<file path="src/rtl/spi_regmap_pkg.sv">
// Register map, FSM encoding and reset defaults shared by the SPI register decoder.
package spi_regmap_pkg;

  localparam logic [3:0] ADDR_FREQ   = 4'd0;
  localparam logic [3:0] ADDR_DUTY   = 4'd1;
  localparam logic [3:0] ADDR_LED    = 4'd2;
  localparam logic [3:0] ADDR_STATUS = 4'd3;

  localparam int CMD_WRITE_BIT = 7;

  localparam logic [2:0] ST_IDLE    = 3'd0;
  localparam logic [2:0] ST_CMD     = 3'd1;
  localparam logic [2:0] ST_DATA_LO = 3'd2;
  localparam logic [2:0] ST_DATA_HI = 3'd3;
  localparam logic [2:0] ST_DRAIN   = 3'd4;

  localparam logic [15:0] FREQ_RST_DEFAULT = 16'd490;
  localparam logic [15:0] DUTY_RST_DEFAULT = 16'd1250;
  localparam logic [7:0]  DEV_ID_DEFAULT   = 8'hA5;

  // Error counter increment that sticks at 255.
  function automatic logic [7:0] err_sat_inc(input logic [7:0] cnt);
    return (cnt == 8'hFF) ? cnt : cnt + 8'd1;
  endfunction

endpackage

</file>
<file path="src/rtl/sync_bit.sv">
// Multi-stage single-bit synchroniser for an asynchronous input; flops reset to RST_VAL.
module sync_bit #(
  parameter int   STAGES  = 2,
  parameter logic RST_VAL = 1'b1
) (
  input  logic clk,
  input  logic rst_n,
  input  logic d,
  output logic q
);

  // Never fewer than two flops, whatever the caller asks for.
  localparam int N = (STAGES < 2) ? 2 : STAGES;

  logic [N-1:0] sync_reg;

  always_ff @(posedge clk or negedge rst_n) begin
    if (!rst_n) begin
      sync_reg <= {N{RST_VAL}};
    end else begin
      sync_reg <= {sync_reg[N-2:0], d};
    end
  end

  assign q = sync_reg[N-1];

endmodule

</file>
<file path="src/rtl/spi_reg_decoder.sv">
// Decodes the spi_slave byte stream into framed register reads/writes driving
// the pwm0 configuration and debug LEDs, and supplies the next tx byte.
module spi_reg_decoder
  import spi_regmap_pkg::*;
#(
  parameter int          SYNC_STAGES = 2,
  parameter logic [15:0] FREQ_RST    = FREQ_RST_DEFAULT,
  parameter logic [15:0] DUTY_RST    = DUTY_RST_DEFAULT,
  parameter logic [7:0]  DEV_ID      = DEV_ID_DEFAULT
) (
  input  logic        clk,
  input  logic        rst_n,
  input  logic        ss,
  input  logic        rx_byte_available,
  input  logic [7:0]  rx_byte,
  output logic [7:0]  tx_byte,
  output logic [15:0] pwm0_freq,
  output logic [15:0] pwm0_duty_cycle_usec,
  output logic [3:0]  led,
  output logic        cfg_update
);

  logic        ss_s;
  logic        ss_prev_reg;
  logic        rx_prev_reg;
  logic        ss_rise;
  logic        rx_evt;

  logic [2:0]  state_reg,  state_next;
  logic        cmd_wr_reg, cmd_wr_next;
  logic [3:0]  cmd_addr_reg, cmd_addr_next;
  logic [7:0]  lo_reg,     lo_next;
  logic [7:0]  rd_hi_reg,  rd_hi_next;
  logic [15:0] freq_reg,   freq_next;
  logic [15:0] duty_reg,   duty_next;
  logic [3:0]  led_reg,    led_next;
  logic [7:0]  err_reg,    err_next;
  logic [7:0]  tx_reg,     tx_next;
  logic        cfg_reg,    cfg_next;

  logic        err_inc_req;
  logic        err_clr_req;
  logic [15:0] rd_word;
  logic        rx_is_write;

  sync_bit #(
    .STAGES  (SYNC_STAGES),
    .RST_VAL (1'b1)
  ) u_ss_sync (
    .clk   (clk),
    .rst_n (rst_n),
    .d     (ss),
    .q     (ss_s)
  );

  assign ss_rise     = ss_s & ~ss_prev_reg;
  assign rx_evt      = rx_byte_available & ~rx_prev_reg;
  assign rx_is_write = rx_byte[CMD_WRITE_BIT];

  // Read mux addressed by the incoming command byte; captured at byte0 so both halves agree.
  always_comb begin
    rd_word = 16'h0000;
    case (rx_byte[3:0])
      ADDR_FREQ:   rd_word = freq_reg;
      ADDR_DUTY:   rd_word = duty_reg;
      ADDR_LED:    rd_word = {12'h000, led_reg};
      ADDR_STATUS: rd_word = {err_reg, DEV_ID};
      default:     rd_word = 16'h0000;
    endcase
  end

  always_comb begin
    state_next    = state_reg;
    cmd_wr_next   = cmd_wr_reg;
    cmd_addr_next = cmd_addr_reg;
    lo_next       = lo_reg;
    rd_hi_next    = rd_hi_reg;
    freq_next     = freq_reg;
    duty_next     = duty_reg;
    led_next      = led_reg;
    tx_next       = tx_reg;
    cfg_next      = 1'b0;
    err_inc_req   = 1'b0;
    err_clr_req   = 1'b0;

    // Deselect beats any byte arriving in the same cycle.
    if (ss_rise) begin
      state_next = ST_IDLE;
      tx_next    = DEV_ID;
      if (cmd_wr_reg && (state_reg == ST_DATA_LO || state_reg == ST_DATA_HI)) begin
        err_inc_req = 1'b1;
      end
    end else begin
      case (state_reg)
        ST_IDLE: begin
          if (!ss_s) state_next = ST_CMD;
        end
        ST_CMD: begin
          if (rx_evt) begin
            cmd_wr_next   = rx_is_write;
            cmd_addr_next = rx_byte[3:0];
            tx_next       = rx_is_write ? 8'h00 : rd_word[7:0];
            rd_hi_next    = rx_is_write ? 8'h00 : rd_word[15:8];
            state_next    = ST_DATA_LO;
          end
        end
        ST_DATA_LO: begin
          if (rx_evt) begin
            if (cmd_wr_reg) lo_next = rx_byte;
            tx_next    = cmd_wr_reg ? 8'h00 : rd_hi_reg;
            state_next = ST_DATA_HI;
          end
        end
        ST_DATA_HI: begin
          if (rx_evt) begin
            tx_next    = 8'h00;
            state_next = ST_DRAIN;
            if (cmd_wr_reg) begin
              cfg_next = 1'b1;
              case (cmd_addr_reg)
                ADDR_FREQ:   freq_next   = {rx_byte, lo_reg};
                ADDR_DUTY:   duty_next   = {rx_byte, lo_reg};
                ADDR_LED:    led_next    = lo_reg[3:0];
                ADDR_STATUS: err_clr_req = 1'b1;
                default: begin
                  cfg_next    = 1'b0;
                  err_inc_req = 1'b1;
                end
              endcase
            end
          end
        end
        ST_DRAIN: begin
          if (rx_evt) tx_next = 8'h00;
        end
        default: state_next = ST_IDLE;
      endcase
    end

    // A clear always wins over a simultaneous increment.
    if (err_clr_req)      err_next = 8'h00;
    else if (err_inc_req) err_next = err_sat_inc(err_reg);
    else                  err_next = err_reg;
  end

  always_ff @(posedge clk or negedge rst_n) begin
    if (!rst_n) begin
      ss_prev_reg  <= 1'b1;
      rx_prev_reg  <= 1'b0;
      state_reg    <= ST_IDLE;
      cmd_wr_reg   <= 1'b0;
      cmd_addr_reg <= 4'h0;
      lo_reg       <= 8'h00;
      rd_hi_reg    <= 8'h00;
      freq_reg     <= FREQ_RST;
      duty_reg     <= DUTY_RST;
      led_reg      <= 4'h0;
      err_reg      <= 8'h00;
      tx_reg       <= DEV_ID;
      cfg_reg      <= 1'b0;
    end else begin
      ss_prev_reg  <= ss_s;
      rx_prev_reg  <= rx_byte_available;
      state_reg    <= state_next;
      cmd_wr_reg   <= cmd_wr_next;
      cmd_addr_reg <= cmd_addr_next;
      lo_reg       <= lo_next;
      rd_hi_reg    <= rd_hi_next;
      freq_reg     <= freq_next;
      duty_reg     <= duty_next;
      led_reg      <= led_next;
      err_reg      <= err_next;
      tx_reg       <= tx_next;
      cfg_reg      <= cfg_next;
    end
  end

  assign tx_byte              = tx_reg;
  assign pwm0_freq            = freq_reg;
  assign pwm0_duty_cycle_usec = duty_reg;
  assign led                  = led_reg;
  assign cfg_update           = cfg_reg;

endmodule

</file>
<file path="config.mk">
export PLATFORM = asap7
export DESIGN_NAME = spi_reg_decoder
export DESIGN_NICKNAME = d
export VERILOG_FILES = /design/src/rtl/spi_regmap_pkg.sv /design/src/rtl/sync_bit.sv /design/src/rtl/spi_reg_decoder.sv
export SDC_FILE = /design/constraint.sdc
export NUM_CORES = 1
export LEC_CHECK = 0
export BUFFER_PORTS_ARGS = -buffer_cell BUFx4_ASAP7_75t_R
export CAP_MARGIN = 20
export CORE_AREA = 1 1 12.1 12.3
export CORNER = BC
export CTS_CLUSTER_DIAMETER = 5
export DETAILED_ROUTE_END_ITERATION = 7
export DIE_AREA = 0 0 13.1 13.3
export PLACE_DENSITY_LB_ADDON = 0.12
export SYNTH_ARGS = -nofsm -noshare
export SYNTH_HDL_FRONTEND = slang
export SYNTH_HIERARCHICAL = 1
export SYNTH_MINIMUM_KEEP_SIZE = 0
export SYNTH_SLANG_ARGS = --single-unit
</file>
<file path="constraint.sdc">
# times in ps, capacitances in fF
create_clock -name clk -period 270 [get_ports clk]
set_clock_uncertainty 15 [all_clocks]
set_input_delay 40.5 -clock clk [delete_from_list [all_inputs] [get_ports clk]]
set_output_delay 40.5 -clock clk [all_outputs]
set_load 3 [all_outputs]
</file>
-- Word level (Yosys, flattened, before mapping)
Cells that the tools add are included.
- output and inout port bits: 45
- input port bits: 12
- logic and storage cells: 89
- register bits after elaboration: 81
- equality and inequality tests: 18
- bitwise gates (word level): 5
- $add $sub $neg: 1
- reductions and logical operators: 17
- muxes and demuxes: 34
- operators with widths (cell ; number):
    $mux 8 ; 10
    $pmux 16 s4 ; 1
    $pmux 8 s3 ; 1
    $reduce_and 5->1 ; 4
    $eq 4x2->1 const B ; 4
    $mux 1 ; 16
    $mux 3 ; 5
    $pmux 3 s5 ; 1
    $ne 3x3->1 const B ; 4
    $add 8x1->8 const B ; 1
    $eq 4x1->1 const B ; 2
    $eq 8x8->1 const B ; 1
    $logic_not 4->1 ; 2
    $reduce_and 4->1 ; 2
    $eq 3x2->1 const B ; 2
    $ne 2x2->1 const B ; 2
    $reduce_bool 4->1 ; 1
    $reduce_or 4->1 ; 1
    $eq 3x1->1 const B ; 1
    $eq 3x3->1 const B ; 1
    $logic_not 3->1 ; 1
    $ne 3x1->1 const B ; 1
    $not 1->1 ; 3
    $reduce_and 3->1 ; 1
    other kinds (6) ; 7

-- Depth between registers and ports, before layout
Gate-level depths: netlist (run 1).
- depth in word-level cells: 9
- mapped depth: 8
- gate-level depth less buffers: 6

-- Modules after synthesis
Netlist (run 1), hierarchy kept.
- by module, submodules not included (module ; area an instance (µm²) ; cells an instance ; seq. area each (µm²) ; times used):
    spi_reg_decoder ; 60.259 ; 415 ; 29.947 ; 1
    sync_bit ; 0.948 ; 5 ; 0.758 ; 1

-- Worst setup path before layout (run 1)
OpenSTA, ideal clock, no wires.
- path type: register to register
- start: register u_ss_sync.sync_reg[1]
- end: register freq_reg[2] (netlist: pwm0_freq[2])
- arrival: 185.1 ps
- required time: 240.3 ps
- path buffers: 2
- clock period less this slack: 214.7 ps
- slack: 55.3 ps
- cell stages (with the launch flop): 9
- library setup time: 14.7 ps
- cell sequence: DFFASRHQNx1 -> INVx3 -> AND2x2 -> OR3x1 -> OR4x1 -> BUFx6f -> BUFx12f -> NAND2x1 -> OA21x2
- word-level cells in the longest chain between the ends: 3
- RTL lines (what ; RTL line ; source):
    from (decl) ; sync_bit.sv:15 ; logic [N-1:0] sync_reg;
    from (signal assigned) ; sync_bit.sv:19 ; sync_reg <= {N{RST_VAL}};
    from (signal assigned) ; sync_bit.sv:21 ; sync_reg <= {sync_reg[N-2:0], d};
    $and 1x1->1 ; spi_reg_decoder.sv:56 ; assign ss_rise = ss_s & ~ss_prev_reg;
    $not 1->1 (no source line) ; - ;
    $reduce_and 5->1 (no source line) ; - ;
    to (signal assigned) ; spi_reg_decoder.sv:169 ; freq_reg <= freq_next;
    to (decl) ; spi_reg_decoder.sv:34 ; logic [15:0] freq_reg, freq_next;
Every way passes these cells.
A chain may end at the register's enable or synchronous reset.

-- Final worst setup path (run 1)
- start: register state_reg[1]
- end: register led_reg[0] (netlist: led[0])
- word-level cells in the longest chain between the ends: 2
- RTL lines (what ; RTL line ; source):
    from (decl) ; spi_reg_decoder.sv:29 ; logic [2:0] state_reg, state_next;
    from (signal assigned) ; spi_reg_decoder.sv:164 ; state_reg <= state_next;
    $eq 3x2->1 ; spi_reg_decoder.sv:94 ; case (state_reg)
    $reduce_and 5->1 (no source line) ; - ;
    to (signal assigned) ; spi_reg_decoder.sv:171 ; led_reg <= led_next;
    to (decl) ; spi_reg_decoder.sv:36 ; logic [3:0] led_reg, led_next;
Every way passes these cells.

==> flow_metrics.tcl, run 1 <==
set metrics [dict create \
    status "completed" \
    grt_overflow_total 0 \
    setup_viol_count_final 0 \
    max_cap_viol_count 0 \
    place_congestion 0.542 \
    drive_above_1_share_pct 29.8 \
    drt-vias-per-instance 6.64 \
    grtUsageTotal_pct 9.12 \
    end_kind "flop" \
    final_cells 656 \
    dp.cells 629 \
    coreArea_um2 123 \
    clkSinkCount 81 \
    final_nets 581 \
    synthDistinctLibCells 30 \
    first_pass_iters 4 \
    fp.dieH_um 13.3 \
    vias 4358 \
    fin_crit_ps 239 \
    finalWorstSetupSlack_ps 30.8 \
    tns_ps 0 \
    cts_max_path_buffers 2 \
    ir_drop_v 0.00795 \
    syn_inst 420 \
    wl_per_cell_um 1.90 \
    cp.arrival_ps 259 \
    yosysSeqAreaShare_pct 50.2 \
    clock_latency_ps 48 \
    die_w_um 13.1 \
    io_pins 57 \
    dieArea_um2 174 \
    drc 0 \
    post-place-ws_ps 39.6 \
    grt_setup_unrepaired "false" \
    syn2layout_area_growth_pct 21.1 \
    dp_hpwl_um 916 \
    cts_buffers 9 \
    startpoint_type "flop" \
    critical_path_class "flop to flop" \
    synthesis.area_um2 61.2 \
    p_leak_nw 42.7 \
    power_density_mw_per_mm2 17700 \
    postRouteAntennaNets 0 \
    fin_crit_sh_pct 88.6 \
    hold_path.class "input port to flop" \
    grt_pass1_vias 3947 \
    root_buffer "BUFx4" \
    start_util_pct 49.9 \
    relSlewSlack_pct 59.5 \
    drt_iter0_drc 122 \
    htreeDepth 3 \
    antenna_cells 0 \
    io_buffer_count 56 \
    maxSlewViolCount 0 \
    grt_max_degree 62 \
    wl_um 1240 \
    ys.warnings.count 33 \
    grt_pass1_wl_um 2010 \
    cts.clk_slew.worst_paths_ps 20 \
    avgSynthCellArea_um2 0.146 \
    rows 41 \
    cp.required_ps 290 \
    cts_tree "built" \
    fmaxAchievable_mhz 4180 \
    ys_seq_elements 81 \
    cp_max_fo 12 \
    final_hold_viol_count 0 \
    worst_slew_pin_slew_ps 130 \
]
## through the flow
step           hold slack (ps)  instance area [um2]  util [%]  total power, mW
2_1_floorplan           -0.292                 64.7         -            0.921
3_3_place_gp              19.6                 71.6      58.4             1.01
3_5_place_dp              19.9                 71.6      58.4             1.02
4_1_cts                 0.0236                 74.0      60.4             1.32
5_1_grt                  0.566                 74.1      60.5             1.35
6_report                  2.89                 74.1      60.5             1.31
## per-layer routing
metal	routed length (um)	GRT usage, %	part of all wire [%]	up-vias
M1	-	-	-	1609
M2	467	21.8	38	2449
M3	623	17.7	50	263
M4	113	2.38	9.1	37
M5	39	3.22	3.1	0
M6	0	0	0	0
M7	0	0	0	-
## cells in the mapped netlist (all sizes together)
| library cell | number | area [um2] |
|---|---|---|
| DFFASRHQN | 81 | 30.7 |
| INV | 70 | 3.18 |
| NAND2 | 48 | 4.20 |
| OA21 | 39 | 3.98 |
| AO21 | 27 | 2.36 |
| AOI21 | 22 | 2.57 |
| NOR2 | 21 | 1.84 |
| BUF | 19 | 2.13 |
| AND2 | 18 | 1.57 |
| OR4 | 12 | 1.22 |
| OA211 | 10 | 1.17 |
| OAI22 | 10 | 1.46 |
| OR3 | 9 | 0.787 |
| AND4 | 7 | 0.714 |
| AO221 | 6 | 0.875 |
| AND3 | 5 | 0.437 |
| AO32 | 4 | 0.467 |
| OR2 | 4 | 0.350 |
| NOR3 | 2 | 0.321 |
| TIEHI | 2 | 0.0875 |
| AND5 | 1 | 0.292 |
| OA31 | 1 | 0.219 |
| OR5 | 1 | 0.117 |
| XOR2 | 1 | 0.160 |
## where the power goes
part	leakage (nW)	internal, mW	switching [mW]
combinational	31.6	0.195	0.198
clock	1.35	0.126	0.172
sequential	9.78	0.519	0.101
total	42.7	0.841	0.471
## worst max-delay path, cell delays in order (launching register included)
cell and delay [ps]:
DFFASRHQNx1 72, OR3x1 48, OR4x1 53, NAND2x1 16, OA21x2 17
## final cells by class
type | count | area, um2
clock buffer | 11 | 1.27
fill | 658 | 48.4
tie | 81 | 3.54
sequential | 81 | 30.7
clock inverter | 5 | 0.467
inverter | 70 | 3.18
tap | 82 | 2.39
multi-input combinational | 248 | 25.1
timing repair buffer | 78 | 7.48
## cell families after synthesis
logic type	Yosys count	synth area share [%]
simple gates	128	19.4
flops	81	50.2
xor+xnor	1	0.262
compound gates	119	21.4
buf+inv	89	8.67
other cells	2	0.143
## layout by cell type (no fill, tap or decap), types with 11 or more instances in the layout
cell type	instances
DFFASRHQNx1	81
TIEHIx1	81
INVx1	67
BUFx4	65
NAND2x1	48
OA21x2	39
AO21x1	27
AOI21x1	22
NOR2x1	21
AND2x2	18
OR4x1	12
BUFx2	11
BUFx3	11
## final timing paths
check | start | endpoint | slack, ps | cells past startpoint
min in group asynchronous | rst_n | led[1] | 5 | 2
hold reg to reg | u_ss_sync/sync_reg[0] | u_ss_sync/sync_reg[1] | 20 | 1
setup reg to reg | state_reg[1] | led[0] | 31 | 4
max in group asynchronous | rst_n | pwm0_duty_cycle_usec[8] | 158 | 3
hold / removal | ss | u_ss_sync/sync_reg[0] | 3 | 3
setup / recovery | state_reg[1] | led[0] | 31 | 4
## timing repair
item	CTS	global route
endpoints found under the hold margin	17	4
setup buffers	0	0
hold buffers	9	2
gates resized for setup	0	0
(Power assumes the default switching activity.)
==> run 2: changes to the inputs <==
--- a/config.mk
+++ b/config.mk
@@ -14,2 +14,3 @@
 export DIE_AREA = 0 0 13.1 13.3
+export HOLD_SLACK_MARGIN = 6.0
 export PLACE_DENSITY_LB_ADDON = 0.12
==> constraint.sdc (replaced) <==
# times in ps, capacitances in fF
create_clock -name clk -period 270 [get_ports clk]
set_clock_uncertainty 15 [all_clocks]
set_input_delay 0 -clock clk [delete_from_list [all_inputs] [get_ports clk]]
set_output_delay 0 -clock clk [all_outputs]
set_load 3 [all_outputs]
==> run 2 against run 1 <==
Compared with the run above:
- core utilization increased by 2.9 points
- total power increased by 2.6%
- non-clock buffer count increased by 48
- via count increased by 4.4%
- first-iteration DRC count increased by 33%
- die area unchanged
- critical path depth increased by 3
- setup slack got worse by 5.6 ps
- clock-buffer cell count increased by 2
- design area increased by 4.9%
- critical path type unchanged
- critical endpoint is now pwm0_duty_cycle_usec[12]
- largest power group unchanged
==> flow_metrics.tcl, run 2 (synthesized netlist as in run 1, its figures left out) <==
set metrics [dict create \
    cts_tree "built" \
    max_cap_viol_count 0 \
    r2r_start "u_ss_sync/sync_reg[1]" \
    dp.cells 629 \
    drt-vias-per-instance 6.47 \
    syn2layout_area_growth_pct 27.0 \
    final_cells 703 \
    clkSinkCount 81 \
    grt_setup_unrepaired "false" \
    multi_input_area_um2 25.1 \
    fmaxAchievable_mhz 4090 \
    start_util_pct 49.9 \
    wl_m4_um 147 \
    worst_slew_pin_slew_ps 117 \
    critical_path_class "flop to flop" \
    grtUsageTotal_pct 9.70 \
    p_leak_nw 45.1 \
    rr_worst_depth 7 \
    timing.rr.end "pwm0_duty_cycle_usec[12]" \
    rows 41 \
    hold_path.class "input port to async pin" \
    stdcell_area_um2 77.7 \
    grt_pass1_vias 4252 \
    cp-startpoint "u_ss_sync/sync_reg[1]" \
    place_congestion 0.549 \
    power.share.switching_pct 34.6 \
    fin_crit_sh_pct 90.7 \
    dieArea_um2 174 \
    dp_hpwl_um 896 \
    fp.dieH_um 13.3 \
    wl_m3_um 662 \
    startpoint_type "flop" \
    crit_end "pwm0_duty_cycle_usec[12]" \
    postRouteAntennaNets 0 \
    cts_max_path_buffers 2 \
    drc 0 \
    die_w_um 13.1 \
    cp.required_ps 290 \
    power_density_mw_per_mm2 17300 \
    grt_pass1_wl_um 2130 \
    htreeDepth 3 \
    intPower_mw 0.881 \
    drive_above_1_share_pct 35.1 \
    root_buffer "BUFx4" \
    grt_overflow_total 0 \
    cts_setup_buffers 0 \
    comb_power_share_pct 32.8 \
    setup_viol_count_final 0 \
    status "completed" \
    vias 4548 \
    final_hold_viol_count 0 \
    mostFrequentLayoutCells "DFFASRHQNx1, TIEHIx1, INVx1, BUFx4, BUFx2" \
    grt_max_degree 70 \
    ir_drop_v 0.00868 \
    holdWs_ps 9.22 \
    first_pass_iters 3 \
    placed_area_um2 71.7 \
    switching_power_mw 0.465 \
    finalPower_mw 1.35 \
    drt_iter0_drc 162 \
    clockPowerShare_pct 21.5 \
    seqCellArea_um2 30.7 \
    wl_per_cell_um 1.89 \
    fin_crit_ps 245 \
    clock_latency_ps 49 \
    wl_m2_um 478 \
    pwr-share-seq_pct 45.6 \
    r2r_slack_ps 25 \
    final_nets 629 \
    cp_max_fo 12 \
    coreArea_um2 123 \
    wl_um 1330 \
    maxSlewViolCount 0 \
    nFillCells 659 \
    io_pins 57 \
    hold_buffers 59 \
    cp.arrival_ps 265 \
    relSlewSlack_pct 63.5 \
    end_kind "flop" \
    cts.clk_slew.worst_paths_ps 20 \
    io_buffer_count 56 \
    cts_buffers 9 \
    tns_ps 0 \
    antenna_cells 0 \
]
run 2: changes by cell type in the layout (fill, tap and decap cells not counted), sizes merged:
cell	before	now
BUF	89	139
INV	75	72
run 2: layout make-up:
class / instances / area share (%)
timing repair buffer: 126 / 14.4
clock inverter: 2 / 0.188
clock buffer: 13 / 1.89
tie: 81 / 4.56
inverter: 70 / 4.09
tap: 82 / 3.08
multi-input combinational: 248 / 32.3
sequential: 81 / 39.5
run 2: worst max-delay path: stages, from the launching register on:
cell and delay (ps):
DFFASRHQNx1 47, INVx3 9, AND2x2 22, OR3x1 29
OR4x1 47, BUFx3 31, NAND2x1 11, OA21x2 16
run 2: metrics by stage:
stage	setup WS, ps	util, %
after CTS	27.4	63.4
after global placement	33.5	58.5
after global routing	18.4	63.4
after detailed placement	31.8	58.5
final	25.2	63.4
after floorplan	55.3	-
run 2: worst min path at each step:
stage,depth (start not counted),start,slack (ps),to
final,7,rst_n,9,cmd_addr_reg[0]
after detailed placement,1,ss,-9,u_ss_sync/sync_reg[0]
after global routing,7,ss,8,u_ss_sync/sync_reg[0]
after floorplan,0,rst_n,-41,pwm0_duty_cycle_usec[10]
after global placement,1,ss,-9,u_ss_sync/sync_reg[0]
after CTS,6,rx_byte[7],9,lo_reg[7]
run 2: power by group through the flow:
stage               clock [mW]  combinational (mW)  sequential [mW]
floorplan                    0               0.310            0.611
detailed placement           0               0.398            0.625
CTS                      0.291               0.440            0.614
global route             0.305               0.463            0.619
global placement             0               0.396            0.624
finish                   0.290               0.442            0.614
run 2: routing by layer:
layer | up-vias | track usage (%) | share of wire, %
M7 | - | 0 | 0
M6 | 0 | 0 | 0
M5 | 0 | 3.31 | 3.1
M4 | 48 | 2.43 | 11
M3 | 301 | 19.5 | 50
M2 | 2495 | 22.5 | 36
M1 | 1704 | - | -
==> run 3: changes to the inputs <==
Settings changed: ABC_AREA from default to 1, CORE_AREA 1 1 12.1 12.3 to 1 1 13.3 13.5, DIE_AREA 0 0 13.1 13.3 to 0 0 14.3 14.5.
==> run 3 against run 2 <==
Compared with the run above:
- final cell count up 11%
- area after synthesis grew 22%
- register-to-register slack about the same
- flip-flop and latch count unchanged
- combinational power up 79%
- largest cell class is now multi-input gates
- routed wire length increased by 13%
- non-clock buffer count down 3
==> flow_metrics.tcl, run 3 <==
set metrics [dict create \
    end_kind "flop" \
    synth.top_cell.area_share_pct 41.1 \
    yosysSeqAreaShare_pct 41.1 \
    dieArea_um2 207 \
    grt_max_degree 70 \
    maxSlewViolCount 0 \
    setup_viol_count_final 0 \
    fin_crit_ps 245 \
    cts_buffers 9 \
    wl_um 1500 \
    drc 0 \
    synth.most_common_cell "DFFASRHQNx1" \
    post-place-ws_ps 29.7 \
    ys.warnings.count 33 \
    grt_setup_unrepaired "false" \
    postRouteAntennaNets 0 \
    hold_path_depth 7 \
    synthDistinctLibCells 33 \
    cp.arrival_ps 265 \
    cts_tree "built" \
    r2r_start "u_ss_sync/sync_reg[1]" \
    root_buffer "BUFx4" \
    synth-async-reset-ratio_pct 100 \
    rows 46 \
    fmaxAchievable_mhz 4090 \
    drt-vias-per-instance 6.35 \
    grt_overflow_total 0 \
    cp.required_ps 291 \
    syn2layout_area_growth_pct 21.5 \
    clkSinkCount 81 \
    cts_max_path_buffers 2 \
    io_pins 57 \
    nFillCells 835 \
    r2r_slack_ps 25 \
    status "completed" \
    final_nets 697 \
    die_w_um 14.3 \
    io_buffer_count 56 \
    grtUsageTotal_pct 9.20 \
    avgSynthCellArea_um2 0.151 \
    start_util_pct 49.1 \
    critical_path_class "flop to flop" \
    drive_above_1_share_pct 32.7 \
    clock_latency_ps 49 \
    finalWorstSetupSlack_ps 25.5 \
    mostFrequentLayoutCells "DFFASRHQNx1, TIEHIx1, INVx1, BUFx4, OAI21x1" \
    p_leak_nw 47.8 \
    wl_per_cell_um 1.92 \
    grt_pass1_vias 4630 \
    power_density_mw_per_mm2 19100 \
    final_hold_viol_count 0 \
    timing.rr.end "pwm0_duty_cycle_usec[1]" \
    ys_seq_elements 81 \
    coreArea_um2 152 \
    rr_worst_depth 9 \
    grt_pass1_wl_um 2420 \
    hold_path.class "input port to flop" \
    cp-startpoint "u_ss_sync/sync_reg[1]" \
    place_congestion 0.555 \
    synthFlopType "DFFASRHQNx1" \
    startpoint_type "flop" \
    fin_crit_sh_pct 90.6 \
    crit_end "pwm0_duty_cycle_usec[1]" \
    tns_ps 0 \
    first_pass_iters 3 \
    dp_hpwl_um 1090 \
    synthesis.area_um2 74.8 \
    yosys.area.top_type "DFFASRHQNx1" \
    htreeDepth 3 \
    relSlewSlack_pct 58.5 \
    syn_inst 494 \
    cp_max_fo 10 \
    ir_drop_v 0.00500 \
    synthTopCellsByCount "DFFASRHQNx1, INVx1, OAI21x1" \
    synth_area_leaders "DFFASRHQNx1, OAI21x1, NAND3x1, NAND2x2, NOR2x1" \
    worst_slew_pin_slew_ps 133 \
    cts.clk_slew.worst_paths_ps 20 \
    max_cap_viol_count 0 \
    drt_iter0_drc 50 \
    vias 4953 \
    fp.dieH_um 14.5 \
    antenna_cells 0 \
]
-- run 3: cell families (layout without fill, tap and decap cells) --
kind of cell / Yosys count / after routing / share of synthesized area, %
xor+xnor: 4 / 4 / 0.858
compound gates: 121 / 121 / 18.0
flops: 81 / 81 / 41.1
other cells: 2 / 81 / 0.117
simple gates: 185 / 185 / 31.3
buf+inv: 101 / 216 / 8.64
-- run 3: how the worst min path moves through the flow --
| stage | startpoint | to |
|---|---|---|
| 4_1_cts | rx_byte[0] | pwm0_freq[8] |
| 3_3_place_gp | ss | u_ss_sync/sync_reg[0] |
| 5_1_grt | rx_byte[6] | pwm0_duty_cycle_usec[14] |
| 2_1_floorplan | rst_n | pwm0_duty_cycle_usec[10] |
| 3_5_place_dp | ss | u_ss_sync/sync_reg[0] |
| 6_report | rx_byte[6] | pwm0_duty_cycle_usec[14] |
-- run 3: metal layers --
metal / part of all wire (%) / routed length, um / track usage, %
M7: 0 / 0 / 0
M6: 0 / 0 / 0
M5: 2.7 / 40 / 2.73
M4: 6.9 / 104 / 1.96
M3: 52 / 777 / 18.9
M2: 38 / 577 / 21.2
-- run 3: worst max-delay path, cell delays in order (launching register included) --
cell	delay, ps
DFFASRHQNx1	46
INVx3	12
AND2x4	20
NOR2x2	17
NAND3x2	17
NOR2x2	17
NAND2x2	27
BUFx3	29
OAI21x1	12
NAND2x2	12
-- run 3: metrics by stage --
step	utilization, %	hold WS (ps)	power [mW]	std cells	instance area (um2)
floorplan	-	-40.8	1.30	573	78.2
global placement	55.8	-8.46	1.41	709	85.0
detailed placement	55.8	-8.64	1.42	709	85.0
CTS	59.7	8.43	1.74	780	90.8
global route	59.7	9.77	1.79	780	90.8
finish	59.7	10.4	1.73	780	90.8
-- run 3: cell type report --
class | count | area [um2] | share of cell area (%)
Multi-Input combinational cell | 310 | 37.5 | 41.3
Sequential cell | 81 | 30.7 | 33.8
Timing Repair Buffer | 123 | 11.1 | 12.2
Inverter | 79 | 3.75 | 4.13
Tie cell | 81 | 3.54 | 3.90
Tap cell | 92 | 2.68 | 2.95
Clock buffer | 12 | 1.40 | 1.54
Clock inverter | 2 | 0.160 | 0.177
-- run 3: repair_timing --
action | CTS | global route
endpoints found under the hold margin | 120 | 0
hold buffers | 57 | 0
setup buffers | 0 | 0
-- run 3: where the power goes --
group	switching (mW)	internal, mW	total [mW]
clock network	0.154	0.130	0.284
registers	0.128	0.533	0.661
logic	0.475	0.313	0.789
total	0.758	0.976	1.73
